This design was run with modified .lib files in place of the original ASAP7 PDK's. Gate delays, capacitances and power were changed (see the excerpt below), so these are not the results of the original ASAP7. The PDK's .lef, .gds and wire RC files are unchanged.

--- src/rtl/pipe_hazard_ctrl_if.sv ---
// Signal bundle between the 5-stage pipeline datapath and its hazard controller.
// master = pipeline datapath, slave = pipe_hazard_ctrl.
interface pipe_hazard_ctrl_if #(
    parameter int unsigned CNT_W = 32
);
    logic [4:0]       Rs1D;
    logic [4:0]       Rs2D;
    logic [4:0]       Rs1E;
    logic [4:0]       Rs2E;
    logic [4:0]       RdE;
    logic [4:0]       RdM;
    logic [4:0]       RdW;
    logic             RegWriteM;
    logic             RegWriteW;
    logic             LoadE;
    logic             PCSrcE;
    logic             McStartE;
    logic             mc_done;
    logic             imem_ready;

    logic             StallF;
    logic             StallD;
    logic             FlushD;
    logic             StallE;
    logic             FlushE;
    logic             FlushM;
    logic [1:0]       ForwardAE;
    logic [1:0]       ForwardBE;
    logic             mc_go;
    logic             fetch_err;
    logic [CNT_W-1:0] stall_cnt;
    logic [CNT_W-1:0] flush_cnt;

    modport master (
        output Rs1D, Rs2D, Rs1E, Rs2E, RdE, RdM, RdW,
        output RegWriteM, RegWriteW, LoadE, PCSrcE, McStartE, mc_done, imem_ready,
        input  StallF, StallD, FlushD, StallE, FlushE, FlushM,
        input  ForwardAE, ForwardBE, mc_go, fetch_err, stall_cnt, flush_cnt
    );

    modport slave (
        input  Rs1D, Rs2D, Rs1E, Rs2E, RdE, RdM, RdW,
        input  RegWriteM, RegWriteW, LoadE, PCSrcE, McStartE, mc_done, imem_ready,
        output StallF, StallD, FlushD, StallE, FlushE, FlushM,
        output ForwardAE, ForwardBE, mc_go, fetch_err, stall_cnt, flush_cnt
    );
endinterface

--- src/rtl/pipe_hazard_ctrl.sv ---
// Hazard/sequencing controller: forwarding selects, stall/flush priority, multi-cycle
// op handshake, fetch watchdog and saturating stall/flush performance counters.
module pipe_hazard_ctrl #(
    parameter int unsigned CNT_W         = 32,
    parameter int unsigned FETCH_TIMEOUT = 64
) (
    input  logic                     clk,
    input  logic                     reset,
    pipe_hazard_ctrl_if.slave        hz
);
    localparam int unsigned    WAIT_W   = $clog2(FETCH_TIMEOUT + 1);
    localparam logic [WAIT_W-1:0] WAIT_MAX = WAIT_W'(FETCH_TIMEOUT);

    typedef enum logic {
        RUN     = 1'b0,
        MC_BUSY = 1'b1
    } state_e;

    state_e              state_q, state_d;
    logic [WAIT_W-1:0]   wait_cnt_q, wait_cnt_d;
    logic                fetch_err_q, fetch_err_d;
    logic [CNT_W-1:0]    stall_cnt_q, stall_cnt_d;
    logic [CNT_W-1:0]    flush_cnt_q, flush_cnt_d;

    logic       lw_stall;
    logic       mc_active;
    logic       branch_fire;
    logic       fetch_wait;
    logic       stall_f, stall_d, stall_e;
    logic       flush_d, flush_e, flush_m;
    logic       mc_go;
    logic [1:0] fwd_a, fwd_b;

    // EX-stage operand forwarding; the younger M result beats W
    always_comb begin
        fwd_a = 2'b00;
        fwd_b = 2'b00;
        if (hz.RegWriteM && (hz.RdM != 5'd0) && (hz.RdM == hz.Rs1E))
            fwd_a = 2'b10;
        else if (hz.RegWriteW && (hz.RdW != 5'd0) && (hz.RdW == hz.Rs1E))
            fwd_a = 2'b01;
        if (hz.RegWriteM && (hz.RdM != 5'd0) && (hz.RdM == hz.Rs2E))
            fwd_b = 2'b10;
        else if (hz.RegWriteW && (hz.RdW != 5'd0) && (hz.RdW == hz.Rs2E))
            fwd_b = 2'b01;
    end

    assign lw_stall = hz.LoadE && (hz.RdE != 5'd0) &&
                      ((hz.RdE == hz.Rs1D) || (hz.RdE == hz.Rs2D));

    // Next state and prioritised pipeline controls
    always_comb begin
        state_d     = state_q;
        mc_active   = 1'b0;
        branch_fire = 1'b0;
        fetch_wait  = 1'b0;
        mc_go       = 1'b0;
        stall_f     = 1'b0;
        stall_d     = 1'b0;
        stall_e     = 1'b0;
        flush_d     = 1'b0;
        flush_e     = 1'b0;
        flush_m     = 1'b0;

        case (state_q)
            RUN: begin
                if (hz.McStartE) begin
                    state_d   = MC_BUSY;
                    mc_active = 1'b1;
                end
            end
            MC_BUSY: begin
                if (hz.mc_done) state_d = RUN;
                else            mc_active = 1'b1;
            end
            default: state_d = RUN;
        endcase

        if (reset) begin
            state_d = RUN;
            flush_d = 1'b1;
            flush_e = 1'b1;
            flush_m = 1'b1;
        end else if (mc_active) begin
            // Freeze F/D/E behind the multi-cycle op, bubble into M
            mc_go   = (state_q == RUN);
            stall_f = 1'b1;
            stall_d = 1'b1;
            stall_e = 1'b1;
            flush_m = 1'b1;
        end else if (hz.PCSrcE) begin
            branch_fire = 1'b1;
            flush_d     = 1'b1;
            flush_e     = 1'b1;
        end else if (lw_stall) begin
            stall_f = 1'b1;
            stall_d = 1'b1;
            flush_e = 1'b1;
        end else if (!hz.imem_ready) begin
            fetch_wait = 1'b1;
            stall_f    = 1'b1;
            flush_d    = 1'b1;
        end
    end

    // Watchdog and saturating performance counters
    always_comb begin
        wait_cnt_d  = wait_cnt_q;
        stall_cnt_d = stall_cnt_q;
        flush_cnt_d = flush_cnt_q;
        if (hz.imem_ready || hz.PCSrcE)
            wait_cnt_d = '0;
        else if (fetch_wait && (wait_cnt_q != WAIT_MAX))
            wait_cnt_d = wait_cnt_q + WAIT_W'(1);
        fetch_err_d = fetch_err_q || (wait_cnt_d == WAIT_MAX);
        if (stall_f && !(&stall_cnt_q))
            stall_cnt_d = stall_cnt_q + CNT_W'(1);
        if (branch_fire && !(&flush_cnt_q))
            flush_cnt_d = flush_cnt_q + CNT_W'(1);
    end

    always_ff @(posedge clk) begin
        if (reset) begin
            state_q     <= RUN;
            wait_cnt_q  <= '0;
            fetch_err_q <= 1'b0;
            stall_cnt_q <= '0;
            flush_cnt_q <= '0;
        end else begin
            state_q     <= state_d;
            wait_cnt_q  <= wait_cnt_d;
            fetch_err_q <= fetch_err_d;
            stall_cnt_q <= stall_cnt_d;
            flush_cnt_q <= flush_cnt_d;
        end
    end

    assign hz.StallF    = stall_f;
    assign hz.StallD    = stall_d;
    assign hz.StallE    = stall_e;
    assign hz.FlushD    = flush_d;
    assign hz.FlushE    = flush_e;
    assign hz.FlushM    = flush_m;
    assign hz.ForwardAE = fwd_a;
    assign hz.ForwardBE = fwd_b;
    assign hz.mc_go     = mc_go;
    assign hz.fetch_err = fetch_err_q;
    assign hz.stall_cnt = stall_cnt_q;
    assign hz.flush_cnt = flush_cnt_q;

endmodule
--- src/flat_wrapper.sv ---
// flat-port wrapper written by rule: the top's interface ports become plain ports
module pipe_hazard_ctrl_flat 
#(
    parameter int unsigned CNT_W         = 32,
    parameter int unsigned FETCH_TIMEOUT = 64
)
  (clk, reset, hz_Rs1D, hz_Rs2D, hz_Rs1E, hz_Rs2E, hz_RdE, hz_RdM, hz_RdW, hz_RegWriteM, hz_RegWriteW, hz_LoadE, hz_PCSrcE, hz_McStartE, hz_mc_done, hz_imem_ready, hz_StallF, hz_StallD, hz_FlushD, hz_StallE, hz_FlushE, hz_FlushM, hz_ForwardAE, hz_ForwardBE, hz_mc_go, hz_fetch_err, hz_stall_cnt, hz_flush_cnt);
  pipe_hazard_ctrl_if #(.CNT_W(CNT_W)) hz_i ();
  input  logic clk;
  input  logic reset;
  input wire logic [$bits(hz_i.Rs1D)-1:0] hz_Rs1D;
  input wire logic [$bits(hz_i.Rs2D)-1:0] hz_Rs2D;
  input wire logic [$bits(hz_i.Rs1E)-1:0] hz_Rs1E;
  input wire logic [$bits(hz_i.Rs2E)-1:0] hz_Rs2E;
  input wire logic [$bits(hz_i.RdE)-1:0] hz_RdE;
  input wire logic [$bits(hz_i.RdM)-1:0] hz_RdM;
  input wire logic [$bits(hz_i.RdW)-1:0] hz_RdW;
  input wire logic [$bits(hz_i.RegWriteM)-1:0] hz_RegWriteM;
  input wire logic [$bits(hz_i.RegWriteW)-1:0] hz_RegWriteW;
  input wire logic [$bits(hz_i.LoadE)-1:0] hz_LoadE;
  input wire logic [$bits(hz_i.PCSrcE)-1:0] hz_PCSrcE;
  input wire logic [$bits(hz_i.McStartE)-1:0] hz_McStartE;
  input wire logic [$bits(hz_i.mc_done)-1:0] hz_mc_done;
  input wire logic [$bits(hz_i.imem_ready)-1:0] hz_imem_ready;
  output wire logic [$bits(hz_i.StallF)-1:0] hz_StallF;
  output wire logic [$bits(hz_i.StallD)-1:0] hz_StallD;
  output wire logic [$bits(hz_i.FlushD)-1:0] hz_FlushD;
  output wire logic [$bits(hz_i.StallE)-1:0] hz_StallE;
  output wire logic [$bits(hz_i.FlushE)-1:0] hz_FlushE;
  output wire logic [$bits(hz_i.FlushM)-1:0] hz_FlushM;
  output wire logic [$bits(hz_i.ForwardAE)-1:0] hz_ForwardAE;
  output wire logic [$bits(hz_i.ForwardBE)-1:0] hz_ForwardBE;
  output wire logic [$bits(hz_i.mc_go)-1:0] hz_mc_go;
  output wire logic [$bits(hz_i.fetch_err)-1:0] hz_fetch_err;
  output wire logic [$bits(hz_i.stall_cnt)-1:0] hz_stall_cnt;
  output wire logic [$bits(hz_i.flush_cnt)-1:0] hz_flush_cnt;
  assign hz_i.Rs1D = hz_Rs1D;
  assign hz_i.Rs2D = hz_Rs2D;
  assign hz_i.Rs1E = hz_Rs1E;
  assign hz_i.Rs2E = hz_Rs2E;
  assign hz_i.RdE = hz_RdE;
  assign hz_i.RdM = hz_RdM;
  assign hz_i.RdW = hz_RdW;
  assign hz_i.RegWriteM = hz_RegWriteM;
  assign hz_i.RegWriteW = hz_RegWriteW;
  assign hz_i.LoadE = hz_LoadE;
  assign hz_i.PCSrcE = hz_PCSrcE;
  assign hz_i.McStartE = hz_McStartE;
  assign hz_i.mc_done = hz_mc_done;
  assign hz_i.imem_ready = hz_imem_ready;
  assign hz_StallF = hz_i.StallF;
  assign hz_StallD = hz_i.StallD;
  assign hz_FlushD = hz_i.FlushD;
  assign hz_StallE = hz_i.StallE;
  assign hz_FlushE = hz_i.FlushE;
  assign hz_FlushM = hz_i.FlushM;
  assign hz_ForwardAE = hz_i.ForwardAE;
  assign hz_ForwardBE = hz_i.ForwardBE;
  assign hz_mc_go = hz_i.mc_go;
  assign hz_fetch_err = hz_i.fetch_err;
  assign hz_stall_cnt = hz_i.stall_cnt;
  assign hz_flush_cnt = hz_i.flush_cnt;
  pipe_hazard_ctrl #(.CNT_W(CNT_W), .FETCH_TIMEOUT(FETCH_TIMEOUT)) u_core (.clk(clk), .reset(reset), .hz(hz_i));
endmodule
--- config.mk ---
export PLATFORM = asap7
export DESIGN_NAME = pipe_hazard_ctrl_flat
export DESIGN_NICKNAME = d
export VERILOG_FILES = /design/src/rtl/pipe_hazard_ctrl_if.sv /design/src/rtl/pipe_hazard_ctrl.sv /design/src/flat_wrapper.sv
export SDC_FILE = /design/constraint.sdc
export NUM_CORES = 1
export LEC_CHECK = 0
export ABC_AREA = 1
export BC_NLDM_LIB_FILES = /design/modified/asap7sc7p5t_AO_RVT_FF_nldm_211120.lib /design/modified/asap7sc7p5t_INVBUF_RVT_FF_nldm_220122.lib /design/modified/asap7sc7p5t_OA_RVT_FF_nldm_211120.lib /design/modified/asap7sc7p5t_SIMPLE_RVT_FF_nldm_211120.lib /design/modified/asap7sc7p5t_SEQ_RVT_FF_nldm_220123.lib
export BUFFER_PORTS_ARGS = -buffer_cell BUFx2_ASAP7_75t_R
export CORE_UTILIZATION = 25
export CORNER = BC
export DETAILED_ROUTE_END_ITERATION = 7
export PLACE_DENSITY = 0.44
export SKIP_LAST_GASP = 1
export SLEW_MARGIN = 20
export SYNTH_ARGS = -nofsm -noshare
export SYNTH_HDL_FRONTEND = slang
export SYNTH_SLANG_ARGS = --single-unit
--- constraint.sdc ---
# times in ps, capacitances in fF
create_clock -name clk -period 310 [get_ports clk]
set_clock_uncertainty 10 [all_clocks]
set_input_delay 77.5 -clock clk [delete_from_list [all_inputs] [get_ports clk]]
set_output_delay 77.5 -clock clk [all_outputs]
set_load 0.5 [all_outputs]
--- asap7_excerpts/config.mk ---
# Some lines of asap7/config.mk
# The design's config.mk overrides what is set with ?=.
export DONT_USE_CELLS          = *x1p*_ASAP7* *xp*_ASAP7*
export DONT_USE_CELLS          += SDF* ICG*
export PLACE_DENSITY ?= 0.60
export MIN_ROUTING_LAYER       ?= M2
export MIN_CLK_ROUTING_LAYER   ?= M4
export MAX_ROUTING_LAYER       ?= M7
--- asap7_excerpts/tech.lef ---
# Some lines of asap7/lef/asap7_tech_1x_201209.lef
LAYER M1
  TYPE ROUTING ;
  DIRECTION VERTICAL ;
  PITCH 0.036 ;
  WIDTH 0.018 ;
END M1
LAYER M2
  TYPE ROUTING ;
  DIRECTION HORIZONTAL ;
  WIDTH 0.018 ;
  PITCH 0.045 0.036 ;
END M2
LAYER M3
  TYPE ROUTING ;
  DIRECTION VERTICAL ;
  PITCH 0.036 ;
  WIDTH 0.018 ;
END M3
LAYER M4
  TYPE ROUTING ;
  DIRECTION HORIZONTAL ;
  PITCH 0.048 ;
  WIDTH 0.024 ;
END M4
LAYER M5
  TYPE ROUTING ;
  DIRECTION VERTICAL ;
  PITCH 0.048 ;
  WIDTH 0.024 ;
END M5
LAYER M6
  TYPE ROUTING ;
  DIRECTION HORIZONTAL ;
  PITCH 0.064 ;
  WIDTH 0.032 ;
END M6
LAYER M7
  TYPE ROUTING ;
  DIRECTION VERTICAL ;
  PITCH 0.064 ;
  WIDTH 0.032 ;
  TYPE ROUTING ;
  DIRECTION VERTICAL ;
END M7
# Some lines of asap7/lef/asap7sc7p5t_28_R_1x_220121a.lef
SITE asap7sc7p5t
  CLASS CORE ;
  SIZE 0.054 BY 0.270 ;
END asap7sc7p5t
--- asap7_excerpts/setRC.tcl ---
# Some lines of asap7/setRC.tcl
# kohm/um and fF/um, for estimates until the routed wires are extracted.
set_layer_rc -layer M2 -resistance 4.62311E-02 -capacitance 1.84542E-01
set_layer_rc -layer M3 -resistance 3.63251E-02 -capacitance 1.53955E-01
set_layer_rc -layer M4 -resistance 2.03083E-02 -capacitance 1.89434E-01
set_layer_rc -layer M5 -resistance 1.93005E-02 -capacitance 1.71593E-01
set_layer_rc -layer M6 -resistance 1.18619E-02 -capacitance 1.76146E-01
set_layer_rc -layer M7 -resistance 1.25311E-02 -capacitance 1.47030E-01
set_wire_rc -signal -resistance 3.23151E-02 -capacitance 1.73323E-01
set_wire_rc -clock -resistance 5.13971E-02 -capacitance 1.44549E-01
--- asap7_excerpts/modified/cells.lib ---
/* modified .lib (not the original values) */
/* An excerpt, not the whole library; the values are the modified ones that the flow read. It holds,
   for a selection of cell families, the type with the most total area after synthesis of the first
   run. It also covers part of the worst setup path after layout of the first run. Some of that
   path's arcs have their delay table, with only the index points near the path's slews and loads.
   Where several tables fit an arc's edges, the slowest sets its delay; tables that set no delay on
   this path are left out. The other tables are samples, cut to their first index points. All files
   have the units and conditions of the first. Everything else is left out. */
/* /design/modified/asap7sc7p5t_AO_RVT_FF_nldm_211120.lib (modified) */
library (asap7sc7p5t_AO_RVT_FF_nldm_211120) {
  delay_model : table_lookup;
  capacitive_load_unit (1,ff);
  leakage_power_unit : "1pW";
  time_unit : "1ps";
  voltage_unit : "1V";
  nom_voltage : 0.77;
  lu_table_template (delay_template_7x7_x1) {
    variable_1 : input_net_transition;
    variable_2 : total_output_net_capacitance;
  }
  cell (AOI21x1_ASAP7_75t_R) {
    area : 0.11664;
    leakage_power () {
      value : 86.4481;
    }
    pin (Y) {
      direction : output;
      function : "(!A1 * !B) + (!A2 * !B)";
      timing () {
        related_pin : "A1";
        timing_sense : negative_unate;
        timing_type : combinational;
        cell_rise (delay_template_7x7_x1) {
          index_1 ("5, 10");
          index_2 ("0.36, 0.72, 1.44");
          values ( \
            "7.6989, 9.03564, 11.5826", \
            "8.91177, 10.3978, 12.9889" \
          );
        }
      }
    }
    pin (A1) {
      direction : input;
      capacitance : 1.72331;
      rise_capacitance : 1.70036;
      fall_capacitance : 1.72331;
    }
    pin (A2) {
      direction : input;
      capacitance : 1.51478;
      rise_capacitance : 1.51349;
      fall_capacitance : 1.51478;
    }
    pin (B) {
      direction : input;
      capacitance : 1.72585;
      rise_capacitance : 1.72585;
      fall_capacitance : 1.72239;
    }
  }
}
/* /design/modified/asap7sc7p5t_INVBUF_RVT_FF_nldm_220122.lib (modified) */
library (asap7sc7p5t_INVBUF_RVT_FF_nldm_211120) {
  lu_table_template (delay_template_7x7_x1) {
    variable_1 : input_net_transition;
    variable_2 : total_output_net_capacitance;
  }
  cell (BUFx12f_ASAP7_75t_R) {
    area : 0.26244;
    leakage_power () {
      value : 469.674;
    }
    pin (Y) {
      direction : output;
      function : "A";
      timing () {
        related_pin : "A";
        timing_sense : positive_unate;
        timing_type : combinational;
        cell_rise (delay_template_7x7_x1) {
          index_1 ("5, 10, 20");
          index_2 ("5.76, 11.52, 23.04");
          values ( \
            "13.4172, 15.5369, 19.2019", \
            "15.1507, 17.2658, 20.9276", \
            "17.9873, 20.1267, 23.804" \
          );
        }
      }
    }
    pin (A) {
      direction : input;
      capacitance : 2.93998;
      rise_capacitance : 2.93998;
      fall_capacitance : 2.93451;
    }
  }
  cell (INVx1_ASAP7_75t_R) {
    area : 0.04374;
    leakage_power () {
      value : 29.3546;
    }
    pin (Y) {
      direction : output;
      function : "!A";
      timing () {
        related_pin : "A";
        timing_sense : negative_unate;
        timing_type : combinational;
        cell_fall (delay_template_7x7_x1) {
          index_1 ("10, 20");
          index_2 ("0.72, 1.44");
          values ( \
            "9.04296, 12.1432", \
            "11.3853, 15.5451" \
          );
        }
      }
    }
    pin (A) {
      direction : input;
      capacitance : 0.936691;
      rise_capacitance : 0.936639;
      fall_capacitance : 0.936691;
    }
  }
  cell (INVx2_ASAP7_75t_R) {
    area : 0.05832;
    pin (Y) {
      direction : output;
      function : "!A";
      timing () {
        related_pin : "A";
        timing_sense : negative_unate;
        timing_type : combinational;
        cell_fall (delay_template_7x7_x1) {
          index_1 ("10, 20, 40");
          index_2 ("1.44, 2.88, 5.76");
          values ( \
            "8.55102, 11.7814, 17.0696", \
            "10.7526, 15.0638, 21.651", \
            "13.4942, 19.3205, 28.1159" \
          );
        }
      }
    }
    pin (A) {
      direction : input;
      capacitance : 1.80902;
      rise_capacitance : 1.8077;
      fall_capacitance : 1.80902;
    }
  }
}
/* /design/modified/asap7sc7p5t_OA_RVT_FF_nldm_211120.lib (modified) */
library (asap7sc7p5t_OA_RVT_FF_nldm_211120) {
  lu_table_template (delay_template_7x7_x1) {
    variable_1 : input_net_transition;
    variable_2 : total_output_net_capacitance;
  }
  cell (OAI21x1_ASAP7_75t_R) {
    area : 0.11664;
    leakage_power () {
      value : 123.626;
    }
    pin (Y) {
      direction : output;
      function : "(!A1 * !A2) + (!B)";
      timing () {
        related_pin : "A1";
        timing_sense : negative_unate;
        timing_type : combinational;
        cell_rise (delay_template_7x7_x1) {
          index_1 ("5, 10, 20");
          index_2 ("0.72, 1.44");
          values ( \
            "7.39538, 9.25384", \
            "8.85563, 10.6849", \
            "11.2926, 13.5553" \
          );
        }
      }
    }
    pin (A1) {
      direction : input;
      capacitance : 1.15247;
      rise_capacitance : 1.15247;
      fall_capacitance : 1.13918;
    }
    pin (A2) {
      direction : input;
      capacitance : 1.0034;
      rise_capacitance : 1.00218;
      fall_capacitance : 1.0034;
    }
    pin (B) {
      direction : input;
      capacitance : 1.28237;
      rise_capacitance : 1.28179;
      fall_capacitance : 1.28237;
    }
  }
}
/* /design/modified/asap7sc7p5t_SIMPLE_RVT_FF_nldm_211120.lib (modified) */
library (asap7sc7p5t_SIMPLE_RVT_FF_nldm_250407) {
  lu_table_template (delay_template_7x7) {
    variable_1 : input_net_transition;
    variable_2 : total_output_net_capacitance;
  }
  power_lut_template (power_template_7x7) {
    variable_1 : input_transition_time;
    variable_2 : total_output_net_capacitance;
  }
  cell (AND3x1_ASAP7_75t_R) {
    area : 0.08748;
    cell_leakage_power : 57.3892;
    leakage_power () {
      value : 57.3892;
    }
    pin (Y) {
      direction : output;
      function : "(A * B * C)";
    }
    pin (A) {
      direction : input;
      capacitance : 0.895051;
      rise_capacitance : 0.893818;
      fall_capacitance : 0.895051;
    }
    pin (B) {
      direction : input;
      capacitance : 0.839052;
      rise_capacitance : 0.839052;
      fall_capacitance : 0.823748;
    }
    pin (C) {
      direction : input;
      capacitance : 0.884221;
      rise_capacitance : 0.884221;
      fall_capacitance : 0.867865;
    }
  }
  cell (AND5x1_ASAP7_75t_R) {
    area : 0.11664;
    pin (Y) {
      direction : output;
      function : "(A * B * C * D * E)";
      timing () {
        related_pin : "B";
        timing_sense : positive_unate;
        timing_type : combinational;
        cell_rise (delay_template_7x7) {
          index_1 ("5, 10, 20, 40");
          index_2 ("5.76, 11.52, 23.04");
          values ( \
            "59.1328, 82.4024, 126.885", \
            "60.5599, 83.8046, 128.277", \
            "63.469, 86.7332, 131.244", \
            "68.8116, 92.1736, 136.7" \
          );
        }
      }
    }
    pin (A) {
      direction : input;
      capacitance : 0.77512;
      rise_capacitance : 0.772562;
      fall_capacitance : 0.77512;
    }
    pin (B) {
      direction : input;
      capacitance : 0.713823;
      rise_capacitance : 0.713823;
      fall_capacitance : 0.699944;
    }
    pin (C) {
      direction : input;
      capacitance : 0.711888;
      rise_capacitance : 0.711888;
      fall_capacitance : 0.696771;
    }
    pin (D) {
      direction : input;
      capacitance : 0.711446;
      rise_capacitance : 0.711446;
      fall_capacitance : 0.695501;
    }
    pin (E) {
      direction : input;
      capacitance : 0.767755;
      rise_capacitance : 0.767755;
      fall_capacitance : 0.750619;
    }
  }
  cell (NAND2x1_ASAP7_75t_R) {
    area : 0.08748;
    cell_leakage_power : 76.6739;
    leakage_power () {
      value : 76.6739;
    }
    pin (Y) {
      direction : output;
      function : "(!A) + (!B)";
      timing () {
        related_pin : "B";
        timing_sense : negative_unate;
        timing_type : combinational;
        cell_rise (delay_template_7x7) {
          index_1 ("10, 20");
          index_2 ("0.72, 1.44");
          values ( \
            "7.95995, 10.1147", \
            "10.2471, 13.0968" \
          );
        }
      }
      internal_power () {
        related_pin : "B";
        rise_power (power_template_7x7) {
          index_1 ("5, 10, 20");
          index_2 ("0.72, 1.44");
          values ( \
            "0.362589, 0.396427", \
            "0.330702, 0.36006", \
            "0.31943, 0.336993" \
          );
        }
      }
    }
    pin (A) {
      direction : input;
      capacitance : 1.12214;
      rise_capacitance : 1.12214;
      fall_capacitance : 1.08712;
    }
    pin (B) {
      direction : input;
      capacitance : 1.12377;
      rise_capacitance : 1.1221;
      fall_capacitance : 1.12377;
    }
  }
  cell (NOR2x1_ASAP7_75t_R) {
    area : 0.08748;
    cell_leakage_power : 44.9554;
    leakage_power () {
      value : 44.9554;
    }
    pin (Y) {
      direction : output;
      function : "(!A * !B)";
      timing () {
        related_pin : "A";
        timing_sense : negative_unate;
        timing_type : combinational;
        cell_rise (delay_template_7x7) {
          index_1 ("5, 10");
          index_2 ("0.72, 1.44, 2.88");
          values ( \
            "10.0221, 12.8124, 18.2699", \
            "11.8222, 14.7016, 20.1864" \
          );
        }
      }
      internal_power () {
        related_pin : "B";
        rise_power (power_template_7x7) {
          index_1 ("5, 10, 20");
          index_2 ("0.72, 1.44");
          values ( \
            "0.903304, 0.92418", \
            "0.880095, 0.897407", \
            "0.875993, 0.884777" \
          );
        }
      }
    }
    pin (A) {
      direction : input;
      capacitance : 1.28554;
      rise_capacitance : 1.24225;
      fall_capacitance : 1.28554;
    }
    pin (B) {
      direction : input;
      capacitance : 1.30294;
      rise_capacitance : 1.30294;
      fall_capacitance : 1.30063;
    }
  }
  cell (OR4x1_ASAP7_75t_R) {
    area : 0.10206;
    cell_leakage_power : 114.044;
    leakage_power () {
      value : 114.044;
    }
    pin (Y) {
      direction : output;
      function : "(A) + (B) + (C) + (D)";
      timing () {
        related_pin : "A";
        timing_sense : positive_unate;
        timing_type : combinational;
        cell_rise (delay_template_7x7) {
          index_1 ("5, 10, 20");
          index_2 ("0.72, 1.44");
          values ( \
            "14.3988, 17.3718", \
            "16.4562, 19.4327", \
            "19.2921, 22.328" \
          );
        }
      }
    }
    pin (A) {
      direction : input;
      capacitance : 0.919702;
      rise_capacitance : 0.919702;
      fall_capacitance : 0.917532;
    }
    pin (B) {
      direction : input;
      capacitance : 0.859103;
      rise_capacitance : 0.843002;
      fall_capacitance : 0.859103;
    }
    pin (C) {
      direction : input;
      capacitance : 0.857268;
      rise_capacitance : 0.839532;
      fall_capacitance : 0.857268;
    }
    pin (D) {
      direction : input;
      capacitance : 0.88262;
      rise_capacitance : 0.863338;
      fall_capacitance : 0.88262;
    }
  }
  cell (XOR2x2_ASAP7_75t_R) {
    area : 0.16038;
    cell_leakage_power : 263.392;
    leakage_power () {
      value : 263.392;
    }
    pin (Y) {
      direction : output;
      function : "(A * !B) + (!A * B)";
      timing () {
        related_pin : "B";
        timing_sense : negative_unate;
        timing_type : combinational;
        when : "A";
        cell_fall (delay_template_7x7) {
          index_1 ("5, 10");
          index_2 ("1.44, 2.88");
          values ( \
            "28.1942, 31.3396", \
            "29.5441, 32.6916" \
          );
        }
      }
    }
    pin (A) {
      direction : input;
      capacitance : 1.29457;
      rise_capacitance : 1.19433;
      fall_capacitance : 1.29457;
    }
    pin (B) {
      direction : input;
      capacitance : 1.40626;
      rise_capacitance : 1.40626;
      fall_capacitance : 1.39776;
    }
  }
}
/* /design/modified/asap7sc7p5t_SEQ_RVT_FF_nldm_220123.lib (modified) */
library (asap7sc7p5t_SEQ_RVT_FF_nldm_220123) {
  lu_table_template (delay_template_7x7) {
    variable_1 : input_net_transition;
    variable_2 : total_output_net_capacitance;
  }
  power_lut_template (passive_power_template_7x1) {
    variable_1 : input_transition_time;
  }
  cell (DFFHQNx1_ASAP7_75t_R) {
    area : 0.2916;
    leakage_power () {
      value : 134.121;
    }
    pin (QN) {
      direction : output;
      function : "IQN";
      timing () {
        related_pin : "CLK";
        timing_sense : non_unate;
        timing_type : rising_edge;
        cell_rise (delay_template_7x7) {
          index_1 ("5, 10");
          index_2 ("0.72, 1.44, 2.88");
          values ( \
            "34.43, 37.8279, 43.3836", \
            "36.0344, 39.3917, 44.9536" \
          );
        }
      }
    }
    pin (CLK) {
      direction : input;
      capacitance : 0.490689;
      rise_capacitance : 0.486402;
      fall_capacitance : 0.490689;
      internal_power () {
        when : "(!D * !QN)";
        fall_power (passive_power_template_7x1) {
          index_1 ("5, 10");
          values ( \
            "0.985416, 0.977462" \
          );
        }
      }
    }
    pin (D) {
      direction : input;
      capacitance : 0.584069;
      rise_capacitance : 0.584069;
      fall_capacitance : 0.582101;
    }
    ff (IQN,IQNN) {
      clocked_on : "CLK";
      next_state : "!D";
    }
  }
}
Results with the modified .lib:
; Word level (Yosys, flattened, before mapping)
; Cells that the tools add are included.
[totals]
latchBits = 0
wordCells = 74
register_bits = 73
mem_count = 0
mem_bits_rw = 0
romBits = 0
[op_classes]
n_shift = 0
n_eq_ne = 8
add_sub_neg = 3
mux = 36
div_mod_pow = 0
order_cmp = 0
n_bitwise = 1
n_mul = 0
n_reduce_logical = 21
[ops]
columns = op, count
row1 = $add 32x1->32 const B, 2
row2 = $reduce_and 32->1, 2
row3 = $mux 1, 31
row4 = $eq 5x5->1, 6
row5 = $reduce_bool 5->1, 3
row6 = $mux 7, 2
row7 = $logic_and 1x1->1, 11
row8 = $add 7x1->7 const B, 1
row9 = $eq 7x7->1 const B, 1
row10 = $ne 7x7->1 const B, 1
row11 = $mux 2, 2
row12 = $logic_or 1x1->1, 3
row13 = $logic_not 1->1, 2
row14 = $pmux 1 s2, 1
row15 = $not 1->1, 1

; Longest topological paths before layout
; Gate-level depths: netlist of the first run.
[depth]
ltp_word = 12
depth_mapped = 15

; Worst setup path before layout of the first run
; No wires, ideal clock.
[synth_path]
kind = input-to-reg
from = input port hz_Rs2D[1]
to = register u_core.stall_cnt_q[17], in the netlist u_core.hz.stall_cnt[17]
path_stages = 12
setup_ps = 15.4
slack_ps = -18.5
arrival_time_ps = 303.2
required_ps = 284.6
n_path_buf = 3
path_cell_list = XNOR2x2 NAND3x1 NOR2x1 OAI21x1 BUFx16f OAI22x1 OAI21x1 BUFx12f INVx11 BUFx12f AOI21x1 OA21x2
[synth_via]
elab_chain_len = 8
[synth_lines]
columns = item, line
row1 = start: declaration, flat_wrapper.sv:12  ; input wire logic [$bits(hz_i.Rs2D)-1:0] hz_Rs2D;
row2 = $eq 5x5->1, pipe_hazard_ctrl.sv:49  ; ((hz.RdE == hz.Rs1D) || (hz.RdE == hz.Rs2D));
row3 = $logic_or 1x1->1, pipe_hazard_ctrl.sv:49
row4 = $logic_and 1x1->1, pipe_hazard_ctrl.sv:48  ; assign lw_stall = hz.LoadE && (hz.RdE != 5'd0) &&
row5 = $mux 1, pipe_hazard_ctrl.sv:95  ; end else if (lw_stall) begin
row6 = $mux 1, pipe_hazard_ctrl.sv:91  ; end else if (hz.PCSrcE) begin
row7 = $mux 1, pipe_hazard_ctrl.sv:84  ; end else if (mc_active) begin
row8 = $mux 1, pipe_hazard_ctrl.sv:79  ; if (reset) begin
row9 = $logic_and 1x1->1, pipe_hazard_ctrl.sv:116  ; if (stall_f && !(&stall_cnt_q))
row10 = end signal: assignment, pipe_hazard_ctrl.sv:133  ; stall_cnt_q <= stall_cnt_d;
row11 = end: declaration, pipe_hazard_ctrl.sv:22  ; logic [CNT_W-1:0] stall_cnt_q, stall_cnt_d;
; No other way between the ends.
; A chain may end at the register's enable or synchronous reset.

; Worst setup path in the final report of the first run
[layout_path]
from = input port hz_RdM[0]
to = output port hz_ForwardBE[0]
[layout_via]
elab_chain_len = 4
word_cells_on_any_way = 5
cone_classes = eq/ne (1) / mux (1) / reduce/logical (3)
[layout_lines]
columns = item, line
row1 = start: declaration, flat_wrapper.sv:16  ; input wire logic [$bits(hz_i.RdM)-1:0] hz_RdM;
row2 = $reduce_bool 5->1, pipe_hazard_ctrl.sv:42  ; if (hz.RegWriteM && (hz.RdM != 5'd0) && (hz.RdM == hz.Rs2E))
row3 = $logic_and 1x1->1, pipe_hazard_ctrl.sv:42
row4 = $logic_and 1x1->1 *, pipe_hazard_ctrl.sv:42
row5 = $mux 2 *, pipe_hazard_ctrl.sv:42
row6 = end: declaration, flat_wrapper.sv:32  ; output wire logic [$bits(hz_i.ForwardBE)-1:0] hz_ForwardBE;
; Mark *: on every way between the ends. The rest lies on a longest branch, timed or not.

; Cells and area after synthesis of the first run, for the excerpt's cell types
[synth_cell_usage]
columns = lib_cell, count, area_um2
row1 = DFFHQNx1, 73, 21.287
row2 = NAND2x1, 117, 10.235
row3 = NOR2x1, 76, 6.648
row4 = INVx1, 103, 4.505
row5 = AOI21x1, 38, 4.432
row6 = XOR2x2, 25, 4.010
row7 = OAI21x1, 29, 3.383
row8 = AND3x1, 28, 2.449
row9 = BUFx12f, 4, 1.050
row10 = OR4x1, 6, 0.612
row11 = INVx2, 8, 0.467
row12 = AND5x1, 2, 0.233
row13 = types not in the excerpt (28), 167, 20.951
row14 = all cells, 676, 80.263

; Worst setup path after layout of the first run, arc by arc
; With extracted wires. A load is pins plus wire; the timer also models wire resistance, so a delay can differ from the table's value at that load.
[layout_path_start]
kind = input-to-output
input_arrival_ps = 77.5
[layout_arcs]
columns = lib_cell, arc, edge_in_out, wire_delay_in_ps, input_transition_ps, load_fF, arc_delay_ps
row1 = BUFx12f, A->Y, rise->rise, 0.2, 0.8, 3.11, 10.9
row2 = XOR2x2, B->Y, rise->fall, 0.2, 6.1, 0.97, 27.5
row3 = INVx1, A->Y, fall->rise, 0.1, 10.5, 0.82, 10.7
row4 = AND5x1, B->Y, rise->rise, 0.0, 12.3, 0.85, 41.4
row5 = AND2x2, A->Y, rise->rise, 0.0, 18.7, 2.56, 27.9
row6 = INVx2, A->Y, rise->fall, 0.2, 17.4, 1.17, 9.4
row7 = NAND2x1, B->Y, fall->rise, 0.1, 10.7, 0.98, 8.9
row8 = INVx1, A->Y, rise->fall, 0.1, 12.8, 0.71, 9.6
row9 = BUFx2, A->Y, fall->fall, 0.1, 10.6, 0.62, 15.9
[layout_capture]
arrival_time_ps = 240.7
required_ps = 222.5
slack_ps = -18.2

Results with the modified .lib:
==> impl_metrics.env, run 1 <==
export IMPL_status="finished, violations left"
export IMPL_violations="setup timing"
export IMPL_die_h_um=19.9
export IMPL_drc=0
export IMPL_setup_ws_ps=-18.2
export IMPL_final_common_cell="BUFx3"
export IMPL_clock_path_buffers=2
export IMPL_min_from="u_core.hz.stall_cnt[31]"
export IMPL_final_cells=1079
export IMPL_layout_common_cells="BUFx3 (147), NAND2x1 (103), INVx1 (102)"
export IMPL_grt_max_degree=29
export IMPL_grt_usage=0.0568
export IMPL_synth_warning_count=1
export IMPL_vias=6058
export IMPL_critPathLaunchType="input pin"
export IMPL_wl_m3_um=874
export IMPL_p_leak_uw=0.0824
export IMPL_gp_congestion=0.530
export IMPL_numCtsBuffers=9
export IMPL_row_count=66
export IMPL_finalSetupTns_ps=-62.0
export IMPL_routed_wl_um=1790
export IMPL_dieArea_um2=397
export IMPL_tightest_slew_ps=143
export IMPL_hold_class="flop to flop"
export IMPL_fill_cells=1637
export IMPL_wl_per_cell_um=1.66
export IMPL_antenna_cells=0
export IMPL_num_nets_final=988
export IMPL_initial_core_util=0.252
export IMPL_cp_max_fo=2
export IMPL_crit_top_cell="INVx1"
export IMPL_syn_mean_instance_area_um2=0.119
export IMPL_worst_setup_path_end_kind="output pin"
export IMPL_setup_viol=19
export IMPL_fin_crit_sh=1.06
export IMPL_clock_sinks=73
export IMPL_max_stage_delay_ps=41
export IMPL_crit_family="simple AND/OR/NAND/NOR gates"
export IMPL_max_cap_viol_count=0
export IMPL_synth_cell_types=40
export IMPL_area_growth_pct=37.3
export IMPL_stdcell_area_um2=110
export IMPL_min_period_ps=328
export IMPL_rsz0062_at_grt="yes"
export IMPL_portBuffers=119
export IMPL_synth_nets=720
export IMPL_die_width_um=19.9
export IMPL_worstSetupPathType="input pin to output pin"
export IMPL_total_power_uw=984
export IMPL_hold_ws_ps=33.1
export IMPL_grt_pass1_vias=5971
export IMPL_power_density_nw_per_um2=8930
export IMPL_crit_start="hz_RdM[0]"
export IMPL_postPlaceCellArea_um2=103
export IMPL_wl_m2_um=713
export IMPL_grt_pass1_wl_um=2820
export IMPL_seq_area_frac_synth=0.265
export IMPL_place_hpwl_um=1420
export IMPL_io_pins=120
export IMPL_ys_seq_elements=73
export IMPL_ir_worst_vdd_mv=2.43
export IMPL_fmax_ghz=3.05
export IMPL_required_ps=223
export IMPL_cts_tree="done"
export IMPL_first_pass_iters=2
export IMPL_slowest_stage="AND5x1"
export IMPL_syn_area_um2=80.3
export IMPL_htree_levels=3
export IMPL_core_area_um2=319
export IMPL_routed_via_density=5.61
export IMPL_arrival_ps=241
export IMPL_placedCellCount=1043
export IMPL_clk_latency_ps=56
export IMPL_finalHoldViolations=0
export IMPL_final_max_slew_viol_count=0
export IMPL_dr_wl_m4_um=102
export IMPL_clkSlewWorstSetupHoldPaths_ps=17
export IMPL_ctsHoldBuffers=0
export IMPL_crit_chain="BUFx12f > XOR2x2 > INVx1 > AND5x1 > AND2x2 > INVx2 > NAND2x1 > INVx1 > BUFx2"
export IMPL_antenna_left=0
export IMPL_critPathBufInv=5
export IMPL_first_iter_violations=79
export IMPL_reg2reg_from="u_core.hz.stall_cnt[3]"
export IMPL_grt_overflow_total=0
export IMPL_root_buffer="BUFx4"
export IMPL_final_layout_size_suffix_gt1_frac=0.477
export IMPL_synthCells=676
export IMPL_maxSlewHeadroom=0.552
power breakdown:
part	leakage, µW	total, µW	internal (µW)	switching [µW]
clock	0.000866	265	143	122
sequential	0.0108	482	480	2.03
combinational	0.0707	237	148	89.1
total	0.0824	984	771	213
cell families (layout without fill, tap and decap cells):
| group | count (synthesis) | in the layout | share of synthesized area |
|---|---|---|---|
| AND/OR/NAND/NOR | 306 | 306 | 0.378 |
| buffers and inverters | 138 | 409 | 0.109 |
| AO/OA/AOI/OAI | 114 | 114 | 0.158 |
| flip-flops | 73 | 73 | 0.265 |
| XOR/XNOR | 45 | 45 | 0.0899 |
timing repair:
action	in CTS	in global routing
gates cloned	2	0
endpoints found under the setup margin	19	49
resized for setup	60	27
pin swaps	37	29
setup buffers	6	15
metrics by stage:
stage	setup WS (ps)	utilization
after floorplan	-15.4	-
after global placement	-29.9	0.324
after detailed placement	-29.8	0.324
after CTS	-20.7	0.337
after global routing	-24.3	0.346
final	-18.2	0.346
routing by layer:
metal / GRT usage / part of all wire / vias up
M3: 0.116 / 0.49 / 172
M1: - / - / 2636
M7: 0 / 0 / -
M4: 0.0202 / 0.057 / 85
M5: 0.0214 / 0.053 / 0
M6: 0 / 0 / 0
M2: 0.119 / 0.40 / 3165
sequential cells by signal (all words and copies together) (netlist names):
name / flops
u_core.hz.flush_cnt: 32
u_core.state_q: 1
u_core.wait_cnt_q: 7
u_core.hz.fetch_err: 1
u_core.hz.stall_cnt: 32
worst reg2reg max path, stage by stage (launching register included):
cell	delay, ps
DFFHQNx1	50
NOR2x2	23
NAND3x2	21
NOR2x2	19
NAND2x2	17
INVx4	14
NAND2x2	12
INVx2	12
NAND3x1	14
OAI21x1	13
BUFx10	28
INVx11	23
BUFx12f	26
OAI21x1	10
AOI21x1	12
final timing paths:
| kind | end | cells after the start | slack [ps] |
|---|---|---|---|
| max reg2reg | u_core.hz.stall_cnt[15] | 14 | -5 |
| min | u_core.hz.stall_cnt[31] | 1 | 33 |
| min reg2reg | u_core.hz.stall_cnt[31] | 1 | 33 |
| max | hz_ForwardBE[0] | 9 | -18 |
cell usage after synthesis, drive strengths merged:
| library cell | count | area share |
|---|---|---|
| AND5 | 2 | 0.0029 |
| OA211 | 4 | 0.0058 |
| OR2 | 1 | 0.0011 |
| NAND3 | 26 | 0.054 |
| NOR2 | 86 | 0.10 |
| NOR3 | 4 | 0.0080 |
| BUF | 20 | 0.037 |
| OAI21 | 29 | 0.042 |
| OAI22 | 1 | 0.0018 |
| OR4 | 6 | 0.0076 |
| DFFHQN | 73 | 0.27 |
| OA21 | 27 | 0.034 |
| AOI21 | 38 | 0.055 |
| OA22 | 2 | 0.0036 |
| XOR2 | 25 | 0.050 |
| AND4 | 4 | 0.0051 |
| AND2 | 22 | 0.025 |
| XNOR2 | 20 | 0.040 |
| AO21 | 12 | 0.013 |
| OR5 | 1 | 0.0015 |
| OR3 | 2 | 0.0022 |
| AOI22 | 1 | 0.0018 |
| NAND2 | 124 | 0.14 |
| INV | 118 | 0.072 |
| AND3 | 28 | 0.031 |
cell type report:
type                            count  area (µm²)  area share
Clock inverter                      1      0.0437    0.000397
Multi-Input combinational cell    465        51.6       0.468
Sequential cell                    73        21.3       0.194
Tap cell                          132        3.85      0.0349
Timing Repair Buffer              276        26.2       0.237
Inverter                          118        5.83      0.0529
Clock buffer                       13        1.28      0.0116
Timing Repair inverter              1       0.117     0.00106
Note: power is estimated with default switching activity, not from simulation.
==> run 2: changes to the inputs <==
--- a/config.mk
+++ b/config.mk
@@ -11,7 +11,7 @@
 export CORE_UTILIZATION = 25
 export CORNER = BC
 export DETAILED_ROUTE_END_ITERATION = 7
-export PLACE_DENSITY = 0.44
+export PLACE_DENSITY = 0.48
 export SKIP_LAST_GASP = 1
 export SLEW_MARGIN = 20
 export SYNTH_ARGS = -nofsm -noshare
Results with the modified .lib:
==> impl_metrics.env, run 2 (synthesis gave the netlist of run 1 again) <==
export IMPL_status="finished, violations left"
export IMPL_violations="setup timing"
export IMPL_wl_m2_um=715
export IMPL_final_cells=1072
export IMPL_setup_ws_ps=-18.9
export IMPL_num_nets_final=979
export IMPL_initial_core_util=0.252
export IMPL_grt_pass1_vias=6054
export IMPL_cts_tree="done"
export IMPL_stdcell_area_um2=110
export IMPL_final_common_cell="BUFx3"
export IMPL_max_cap_viol_count=0
export IMPL_min_period_ps=329
export IMPL_hold_class="flop to flop"
export IMPL_fin_crit_sh=1.06
export IMPL_htree_levels=3
export IMPL_grt_overflow_total=0
export IMPL_final_layout_size_suffix_gt1_frac=0.480
export IMPL_numCtsBuffers=9
export IMPL_clkSlewWorstSetupHoldPaths_ps=20
export IMPL_regToRegSetupSlack_ps=-6
export IMPL_finalSetupTns_ps=-96.7
export IMPL_io_pins=120
export IMPL_gp_congestion=0.534
export IMPL_critPathLaunchType="input pin"
export IMPL_row_count=66
export IMPL_cp_max_fo=2
export IMPL_wl_per_cell_um=1.65
export IMPL_ir_worst_vdd_mv=3.38
export IMPL_first_pass_iters=4
export IMPL_arrival_ps=241
export IMPL_clk_latency_ps=57
export IMPL_drc=0
export IMPL_vias=5991
export IMPL_postPlaceCellArea_um2=102
export IMPL_utilization=0.346
export IMPL_tightest_slew_ps=76.6
export IMPL_die_width_um=19.9
export IMPL_setup_viol=20
export IMPL_required_ps=223
export IMPL_grt_max_degree=29
export IMPL_place_ws_ps=-27.0
export IMPL_root_buffer="BUFx4"
export IMPL_dieArea_um2=397
export IMPL_ctsHoldBuffers=0
export IMPL_antenna_left=0
export IMPL_rsz0062_at_grt="yes"
export IMPL_final_max_slew_viol_count=0
export IMPL_dr_wl_m4_um=101
export IMPL_placedCellCount=1030
export IMPL_antenna_cells=0
export IMPL_grt_usage=0.0563
export IMPL_area_growth_pct=37.4
export IMPL_fmax_ghz=3.04
export IMPL_core_area_um2=319
export IMPL_grt_pass1_wl_um=2820
export IMPL_worst_setup_path_end_kind="output pin"
export IMPL_routed_via_density=5.59
export IMPL_power_density_nw_per_um2=9730
export IMPL_clock_sinks=73
export IMPL_routed_wl_um=1770
export IMPL_maxSlewHeadroom=0.761
export IMPL_wl_m3_um=869
export IMPL_worstSetupPathType="input pin to output pin"
export IMPL_place_hpwl_um=1420
export IMPL_p_leak_uw=0.0821
export IMPL_finalHoldViolations=0
export IMPL_first_iter_violations=77
export IMPL_clock_path_buffers=2
export IMPL_die_h_um=19.9
export IMPL_portBuffers=119
export IMPL_layout_common_cells="BUFx3 (139), NAND2x1 (102), INVx1 (100)"
## run 2: worst max-delay path, cell delays in order
cell     delay, ps
BUFx12f         11
XOR2x2          27
INVx1           11
AND5x1          43
AND2x2          28
INVx2            9
NAND2x1          9
INVx1            9
BUFx2           16
## run 2: area by class of cell
cell class,count,area (µm²)
Fill cell,1601,208
Tap cell,132,3.85
Inverter,118,5.85
Timing Repair inverter,1,0.117
Sequential cell,73,21.3
Clock buffer,12,1.65
Timing Repair Buffer,267,25.3
Multi-Input combinational cell,465,52.0
Clock inverter,4,0.277
## run 2: what timing repair did
action	in CTS	in global routing
setup buffers	8	17
pin swaps	29	32
gates resized for setup	46	50
endpoints found under the setup margin	21	51
hold endpoints to repair	0	0
gates cloned	1	3
## run 2: metrics by stage
step	power, µW	hold slack, ps
after floorplan	623	31.3
after global placement	682	32.6
after detailed placement	682	32.9
after CTS	1040	33.2
after global routing	1100	34.6
final	1070	32.8
## run 2: metal layers
metal / GRT usage / share of wire / vias to the layer above
M3: 0.116 / 0.49 / 211
M7: 0 / 0 / -
M2: 0.121 / 0.40 / 3079
M4: 0.0175 / 0.057 / 83
M5: 0.0191 / 0.049 / 0
M6: 0 / 0 / 0
M1: - / - / 2618
## run 2: path summary, 6_finish.rpt
path                            from                      end  depth (start not counted)
max                        hz_RdM[3]          hz_ForwardBE[0]                          9
min          u_core.hz.stall_cnt[31]  u_core.hz.stall_cnt[31]                          1
max reg2reg   u_core.hz.stall_cnt[3]  u_core.hz.stall_cnt[12]                         14
min reg2reg  u_core.hz.stall_cnt[31]  u_core.hz.stall_cnt[31]                          1
## run 2: report_power, final
| group | leakage [µW] | internal (µW) | switching (µW) |
|---|---|---|---|
| clock | 0.00142 | 215 | 142 |
| sequential | 0.0108 | 479 | 2.08 |
| combinational | 0.0699 | 145 | 89.0 |
| total | 0.0821 | 840 | 233 |
